`config.mk`:
```
export PLATFORM = asap7
export DESIGN_NAME = pm_arbiter_flat
export DESIGN_NICKNAME = d
export VERILOG_FILES = /design/src/rtl/pm_arbiter_if.sv /design/src/rtl/pm_arbiter.sv /design/src/flat_wrapper.sv
export SDC_FILE = /design/constraint.sdc
export NUM_CORES = 1
export LEC_CHECK = 0
export BUFFER_PORTS_ARGS = -buffer_cell BUFx2_ASAP7_75t_R
export CORE_MARGIN = 2
export CORE_UTILIZATION = 25
export CORNER = BC
export DETAILED_ROUTE_END_ITERATION = 6
export PLACE_DENSITY = 0.63
export SYNTH_ARGS = -nofsm -noshare
export SYNTH_HDL_FRONTEND = slang
export SYNTH_SLANG_ARGS = --single-unit
export TNS_END_PERCENT = 30
```
`constraint.sdc`:
```
# times in ps, capacitances in fF
create_clock -name clk_i -period 220 [get_ports clk_i]
set_clock_uncertainty 15 [all_clocks]
set_input_delay 11 -clock clk_i [delete_from_list [all_inputs] [get_ports clk_i]]
set_output_delay 11 -clock clk_i [all_outputs]
set_load 10 [all_outputs]
```
`src/rtl/pm_arbiter_if.sv`:
```
// Bundles the requester, response and program-memory signals of pm_arbiter.
// Latency: none (wires only).
// Backpressure: the ready signals are carried here; the arbiter drives them.
// Ports: fetch (f_*), aux (a_*) and PM (pm_*) groups. The master modport is
// the arbiter's view; the slave modport is the view of the requesters and PM
// model around it.
interface pm_arbiter_if #(
    parameter int XLEN = 32
) ();
    logic            f_rd_i;
    logic [XLEN-1:0] f_addr_i;
    logic            f_ready_o;
    logic            f_rvalid_o;
    logic [XLEN-1:0] f_rdata_o;
    logic            f_flush_i;
    logic            a_rd_i;
    logic [XLEN-1:0] a_addr_i;
    logic            a_ready_o;
    logic            a_rvalid_o;
    logic [XLEN-1:0] a_rdata_o;
    logic            pm_rd_o;
    logic [XLEN-1:0] pm_addr_o;
    logic            pm_ready_i;
    logic            pm_rvalid_i;
    logic [XLEN-1:0] pm_rdata_i;

    modport master (
        input  f_rd_i, f_addr_i, f_flush_i, a_rd_i, a_addr_i,
        input  pm_ready_i, pm_rvalid_i, pm_rdata_i,
        output f_ready_o, f_rvalid_o, f_rdata_o,
        output a_ready_o, a_rvalid_o, a_rdata_o,
        output pm_rd_o, pm_addr_o
    );

    modport slave (
        output f_rd_i, f_addr_i, f_flush_i, a_rd_i, a_addr_i,
        output pm_ready_i, pm_rvalid_i, pm_rdata_i,
        input  f_ready_o, f_rvalid_o, f_rdata_o,
        input  a_ready_o, a_rvalid_o, a_rdata_o,
        input  pm_rd_o, pm_addr_o
    );
endinterface

```
`src/rtl/pm_arbiter.sv`:
```
// Shares one PM read port between fetch (port 0) and aux (port 1), routing in-order responses back.
// Latency: request and response paths are combinational (0 added cycles).
// Backpressure: the granted port's ready follows pm_ready_i; no grant while the in-flight tag FIFO is full.
// Ports: clk_i/rst_i (async active-high), bus (pm_arbiter_if.master),
// outstanding_o (registered FIFO count), proto_err_o (sticky orphan-response flag).
module pm_arbiter #(
    parameter int XLEN            = 32,
    parameter int MAX_OUTSTANDING = 2,
    parameter int MAX_WAIT        = 4
) (
    input  logic               clk_i,
    input  logic               rst_i,
    pm_arbiter_if.master       bus,
    output logic [3:0]         outstanding_o,
    output logic               proto_err_o
);
    // Tag FIFO storage is sized for the largest legal depth; only the first
    // MAX_OUTSTANDING slots are ever addressed.
    logic [3:0] count_q, count_d;
    logic [2:0] wr_ptr_q, wr_ptr_d;
    logic [2:0] rd_ptr_q, rd_ptr_d;
    logic [7:0] tag_q, tag_d;     // 0 = fetch, 1 = aux
    logic [7:0] disc_q, disc_d;   // response to be dropped (flushed fetch)
    logic [7:0] wait_cnt_q, wait_cnt_d;
    logic       proto_err_q, proto_err_d;

    logic pop, push, full, a_prio, grant_a, grant_f;
    logic head_tag, head_disc;

    function automatic logic [2:0] ptr_inc(input logic [2:0] p);
        return (p == 3'(MAX_OUTSTANDING - 1)) ? 3'd0 : p + 3'd1;
    endfunction

    always_comb begin
        head_tag  = tag_q[rd_ptr_q];
        head_disc = disc_q[rd_ptr_q];
        pop       = !rst_i && bus.pm_rvalid_i && (count_q != 4'd0);
        // A same-cycle pop frees a slot for this cycle's request.
        full      = (count_q - {3'd0, pop}) == 4'(MAX_OUTSTANDING);
        a_prio    = (wait_cnt_q == 8'(MAX_WAIT));
        grant_a   = !rst_i && !full && bus.a_rd_i && (a_prio || !bus.f_rd_i);
        grant_f   = !rst_i && !full && bus.f_rd_i && !grant_a;
        push      = (grant_a || grant_f) && bus.pm_ready_i;
    end

    assign bus.pm_rd_o    = grant_a || grant_f;
    assign bus.pm_addr_o  = grant_a ? bus.a_addr_i : (grant_f ? bus.f_addr_i : '0);
    assign bus.f_ready_o  = grant_f && bus.pm_ready_i;
    assign bus.a_ready_o  = grant_a && bus.pm_ready_i;
    // Fetch data popped during a redirect belongs to the old stream.
    assign bus.f_rvalid_o = pop && !head_tag && !head_disc && !bus.f_flush_i;
    assign bus.a_rvalid_o = pop && head_tag;
    assign bus.f_rdata_o  = bus.f_rvalid_o ? bus.pm_rdata_i : '0;
    assign bus.a_rdata_o  = bus.a_rvalid_o ? bus.pm_rdata_i : '0;
    assign outstanding_o  = count_q;
    assign proto_err_o    = proto_err_q;

    always_comb begin
        count_d  = count_q + {3'd0, push} - {3'd0, pop};
        rd_ptr_d = pop  ? ptr_inc(rd_ptr_q) : rd_ptr_q;
        wr_ptr_d = push ? ptr_inc(wr_ptr_q) : wr_ptr_q;
        tag_d    = tag_q;
        // Flush marks every fetch entry already in flight; the request pushed
        // in the same cycle is the redirected one, so it is written clean.
        disc_d   = bus.f_flush_i ? (disc_q | ~tag_q) : disc_q;
        if (push) begin
            tag_d[wr_ptr_q]  = grant_a;
            disc_d[wr_ptr_q] = 1'b0;
        end

        wait_cnt_d = wait_cnt_q;
        if (!bus.a_rd_i || (grant_a && bus.pm_ready_i)) begin
            wait_cnt_d = 8'd0;
        end else if (wait_cnt_q != 8'(MAX_WAIT)) begin
            wait_cnt_d = wait_cnt_q + 8'd1;
        end

        proto_err_d = proto_err_q || (bus.pm_rvalid_i && (count_q == 4'd0));
    end

    always_ff @(posedge clk_i or posedge rst_i) begin
        if (rst_i) begin
            count_q     <= 4'd0;
            wr_ptr_q    <= 3'd0;
            rd_ptr_q    <= 3'd0;
            tag_q       <= 8'd0;
            disc_q      <= 8'd0;
            wait_cnt_q  <= 8'd0;
            proto_err_q <= 1'b0;
        end else begin
            count_q     <= count_d;
            wr_ptr_q    <= wr_ptr_d;
            rd_ptr_q    <= rd_ptr_d;
            tag_q       <= tag_d;
            disc_q      <= disc_d;
            wait_cnt_q  <= wait_cnt_d;
            proto_err_q <= proto_err_d;
        end
    end
endmodule
```
`src/flat_wrapper.sv`:
```
// flat-port wrapper written by rule: the top's interface ports become plain ports
module pm_arbiter_flat 
#(
    parameter int XLEN            = 32,
    parameter int MAX_OUTSTANDING = 2,
    parameter int MAX_WAIT        = 4
)
  (clk_i, rst_i, outstanding_o, proto_err_o, bus_f_rd_i, bus_f_addr_i, bus_f_flush_i, bus_a_rd_i, bus_a_addr_i, bus_pm_ready_i, bus_pm_rvalid_i, bus_pm_rdata_i, bus_f_ready_o, bus_f_rvalid_o, bus_f_rdata_o, bus_a_ready_o, bus_a_rvalid_o, bus_a_rdata_o, bus_pm_rd_o, bus_pm_addr_o);
  pm_arbiter_if #(.XLEN(XLEN)) bus_i ();
  input  logic clk_i;
  input  logic rst_i;
  output logic [3:0] outstanding_o;
  output logic proto_err_o;
  input wire logic [$bits(bus_i.f_rd_i)-1:0] bus_f_rd_i;
  input wire logic [$bits(bus_i.f_addr_i)-1:0] bus_f_addr_i;
  input wire logic [$bits(bus_i.f_flush_i)-1:0] bus_f_flush_i;
  input wire logic [$bits(bus_i.a_rd_i)-1:0] bus_a_rd_i;
  input wire logic [$bits(bus_i.a_addr_i)-1:0] bus_a_addr_i;
  input wire logic [$bits(bus_i.pm_ready_i)-1:0] bus_pm_ready_i;
  input wire logic [$bits(bus_i.pm_rvalid_i)-1:0] bus_pm_rvalid_i;
  input wire logic [$bits(bus_i.pm_rdata_i)-1:0] bus_pm_rdata_i;
  output wire logic [$bits(bus_i.f_ready_o)-1:0] bus_f_ready_o;
  output wire logic [$bits(bus_i.f_rvalid_o)-1:0] bus_f_rvalid_o;
  output wire logic [$bits(bus_i.f_rdata_o)-1:0] bus_f_rdata_o;
  output wire logic [$bits(bus_i.a_ready_o)-1:0] bus_a_ready_o;
  output wire logic [$bits(bus_i.a_rvalid_o)-1:0] bus_a_rvalid_o;
  output wire logic [$bits(bus_i.a_rdata_o)-1:0] bus_a_rdata_o;
  output wire logic [$bits(bus_i.pm_rd_o)-1:0] bus_pm_rd_o;
  output wire logic [$bits(bus_i.pm_addr_o)-1:0] bus_pm_addr_o;
  assign bus_i.f_rd_i = bus_f_rd_i;
  assign bus_i.f_addr_i = bus_f_addr_i;
  assign bus_i.f_flush_i = bus_f_flush_i;
  assign bus_i.a_rd_i = bus_a_rd_i;
  assign bus_i.a_addr_i = bus_a_addr_i;
  assign bus_i.pm_ready_i = bus_pm_ready_i;
  assign bus_i.pm_rvalid_i = bus_pm_rvalid_i;
  assign bus_i.pm_rdata_i = bus_pm_rdata_i;
  assign bus_f_ready_o = bus_i.f_ready_o;
  assign bus_f_rvalid_o = bus_i.f_rvalid_o;
  assign bus_f_rdata_o = bus_i.f_rdata_o;
  assign bus_a_ready_o = bus_i.a_ready_o;
  assign bus_a_rvalid_o = bus_i.a_rvalid_o;
  assign bus_a_rdata_o = bus_i.a_rdata_o;
  assign bus_pm_rd_o = bus_i.pm_rd_o;
  assign bus_pm_addr_o = bus_i.pm_addr_o;
  pm_arbiter #(.XLEN(XLEN), .MAX_OUTSTANDING(MAX_OUTSTANDING), .MAX_WAIT(MAX_WAIT)) u_core (.clk_i(clk_i), .rst_i(rst_i), .bus(bus_i), .outstanding_o(outstanding_o), .proto_err_o(proto_err_o));
endmodule
```
==> flow_summary.yaml <==
status:
  status: "finished, violations left"
  violations: "setup timing"
cells_and_area:
  syn_to_final_growth_pct: 83.3
  final_util_pct: 46.9
  final_cell_area_um2: 76.5
  layout-drive-gt1-share_pct: 69.2
  layout_commonest_cell: "BUFx2"
  diodes: 0
  layout_common_cells: "121 x BUFx2, 106 x BUFx6f, 40 x AND2x4"
  nNetsFinal: 713
pwr:
  vdd_ir_drop_max_v: 0.00591
  power_leakage_nw: 58.6
  power.density_mw_per_mm2: 25700
clocking:
  clkSlewWorstSetupHoldPaths_ps: 17
  cts_root_buffer: "BUFx4"
  cts_tree: "built"
  clk_latency_ps: 42
  cts.sinks: 35
  cts_buffers: 5
  htree_levels: 2
  cts_buffer_depth: 2
routing:
  vias_per_cell: 6.03
  drtPass1Iterations: 3
  wirelength_um: 1610
  drt_iter0_drc: 37
  num_vias: 4244
  routedWlPerCell_um: 2.29
  ant_nets: 0
  drc_errors: 0
place:
  io_buffers: 208
  dpl_cell_area_um2: 64.0
  place_congestion: 0.547
  dp_hpwl_um: 1260
synthesis:
  synth_top_area_share_pct: 31.8
  yosysWarnings: 1
  synthTopCellsByArea: "DFFASRHQNx1 32%, AND2x4 10%, AO22x1 10%, AND2x2 9.2%, NAND2x1 4.2%"
  synth-seq-cells: 35
  ys_seq_area_share_pct: 31.8
  syn-cell-area_um2: 41.7
  yosysUniqueCellTypes: 30
  synth_area_per_cell_um2: 0.133
  syn_inst: 313
  synth_top_cell_by_area: "DFFASRHQNx1"
timing:
  worst_slew_pin_slew_ps: 63.2
  period_share_pct: 125
  fin_ws_ps: -55.7
  max_freq_mhz: 3630
  timing.slew.headroom_pct: 80.2
  rsz0062_at_grt: "true"
  fin_tns_setup_ps: -4872
  drv_slew: 0
  setup_viol: 106
  fin_crit_ps: 276
  whs_ps: 4.14
  final_hold_viol_count: 0
setup_path:
  cp_max_fo: 8
  critPathCaptureType: "primary output"
  cp_data_arrival_time_ps: 250
  max_stage_delay_ps: 53
  critPathMostFrequentCell: "BUFx6f"
  crit_type: "reg -> out"
  cp.buffers_inverters: 4
  cp_top_family: "buffers and inverters"
  worstSetupStartpointType: "flip-flop"
  slowest_stage: "DFFASRHQNx1"
  required_ps: 194
  crit_chain: "BUFx6f -> NAND2x1 -> OA211x2 -> OR3x1 -> AOI221x1 -> BUFx6f -> BUFx6f -> AND2x2 -> BUFx6f"
flow_run:
  drv_cap: 0
floorplanning:
  initial_utilization_pct: 25.6
  core_um2: 163
  die_w_um: 16.9
  rows: 47
  boundaryPins: 209
  die_h_um: 16.9
  die-area_um2: 286
global_route:
  grt_pass1_vias: 4149
  overflow: 0
  grt_max_degree: 29
  grt_util_all_layers_pct: 6.51
  grt_pass1_wl_um: 2380
hold_path:
  hold_class: "in -> reg"
[flip-flops by register name, indices dropped and copies added, names as in the netlist]
name	flops
u_core.proto_err_o	1
u_core.tag_q	8
u_core.outstanding_o	4
u_core.wr_ptr_q	3
u_core.rd_ptr_q	3
u_core.disc_q	8
u_core.wait_cnt_q	8
[cell usage after synthesis, drive strengths merged]
cell type  number
AND2           73
DFFASRHQN      35
AO22           32
INV            30
BUF            21
NAND2          20
AO21           13
OA211          11
AND4           10
AOI21           9
OR3             9
AND3            8
NOR2            8
XNOR2           8
AND5            5
OR2             4
OAI21           3
OR4             3
XOR2            3
AO32            2
AOI221          1
FA              1
NAND3           1
OA31            1
OR5             1
TIEHI           1
[path summary, 6_finish.rpt]
path / from / to / slack [ps] / cells past startpoint
hold / removal: bus_pm_ready_i / u_core.wait_cnt_q[0] / 4 / 4
hold reg to reg: u_core.disc_q[2] / u_core.disc_q[2] / 32 / 3
max in group asynchronous: rst_i / u_core.tag_q[4] / 166 / 5
setup / recovery: u_core.rd_ptr_q[1] / bus_f_rdata_o[1] / -56 / 9
min in group asynchronous: rst_i / u_core.outstanding_o[2] / 5 / 6
setup reg to reg: u_core.outstanding_o[0] / u_core.outstanding_o[2] / -16 / 8
[area by class of cell]
| cell class | instances | area (µm²) |
|---|---|---|
| repair buffers | 276 | 30.3 |
| multi-input cells | 226 | 26.6 |
| clock inverters | 3 | 0.233 |
| flip-flops and latches | 35 | 13.3 |
| fillers | 752 | 86.6 |
| well taps | 94 | 2.74 |
| tie cells | 35 | 1.53 |
| inverters | 30 | 1.34 |
| clock buffers | 5 | 0.510 |
[what timing repair did]
| item | in CTS | in global routing |
|---|---|---|
| resized for setup | 357 | 7 |
| hold buffers | 13 | 0 |
| endpoints found under the setup margin | 111 | 115 |
| hold endpoints to repair | 54 | 0 |
| setup buffers | 5 | 0 |
| pin swaps | 14 | 12 |
| gates cloned | 7 | 0 |
[metal layers]
layer / track usage (%) / wire length, µm / vias to the layer above
M1: - / - / 1625
M2: 13.7 / 555 / 2191
M3: 12.1 / 676 / 305
M4: 2.69 / 202 / 121
M5: 3.50 / 177 / 2
M6: 0 / 0 / 0
M7: 0 / 0 / -
[report_power, final]
group,switching (W),internal [W]
Clock,0.0000897,0.0000621
Combinational,0.000744,0.000672
Sequential,0.0000643,0.000336
[worst reg2reg max path, delay by kind of cell, from the launching register on]
family	cells	stage delay (ps)
xor gates and xnor gates	3	74
buffers and inverters	1	16
DFF	1	49
adders and majority gates	1	19
AOI/OAI and AO/OA	2	44
and+or+nand+nor	1	9
[kinds of logic after synthesis]
kind of cell	synth area share (%)
flip-flops	31.8
adder cells (fa/ha/maj)	0.489
other	0.105
AO/OA/AOI/OAI	20.8
AND/OR/NAND/NOR	34.9
buffers and inverters	7.75
XOR/XNOR	4.23
[metrics by stage]
stage / std cells / power [W] / worst slack, ps
floorplan: 347 / 0.00132 / -13.7
global placement: 671 / 0.00161 / -18.0
detailed placement: 671 / 0.00162 / -20.1
CTS: 704 / 0.00197 / -53.9
global route: 704 / 0.00203 / -63.1
finish: 704 / 0.00197 / -55.7
Note: power is estimated with default switching activity, not from simulation.
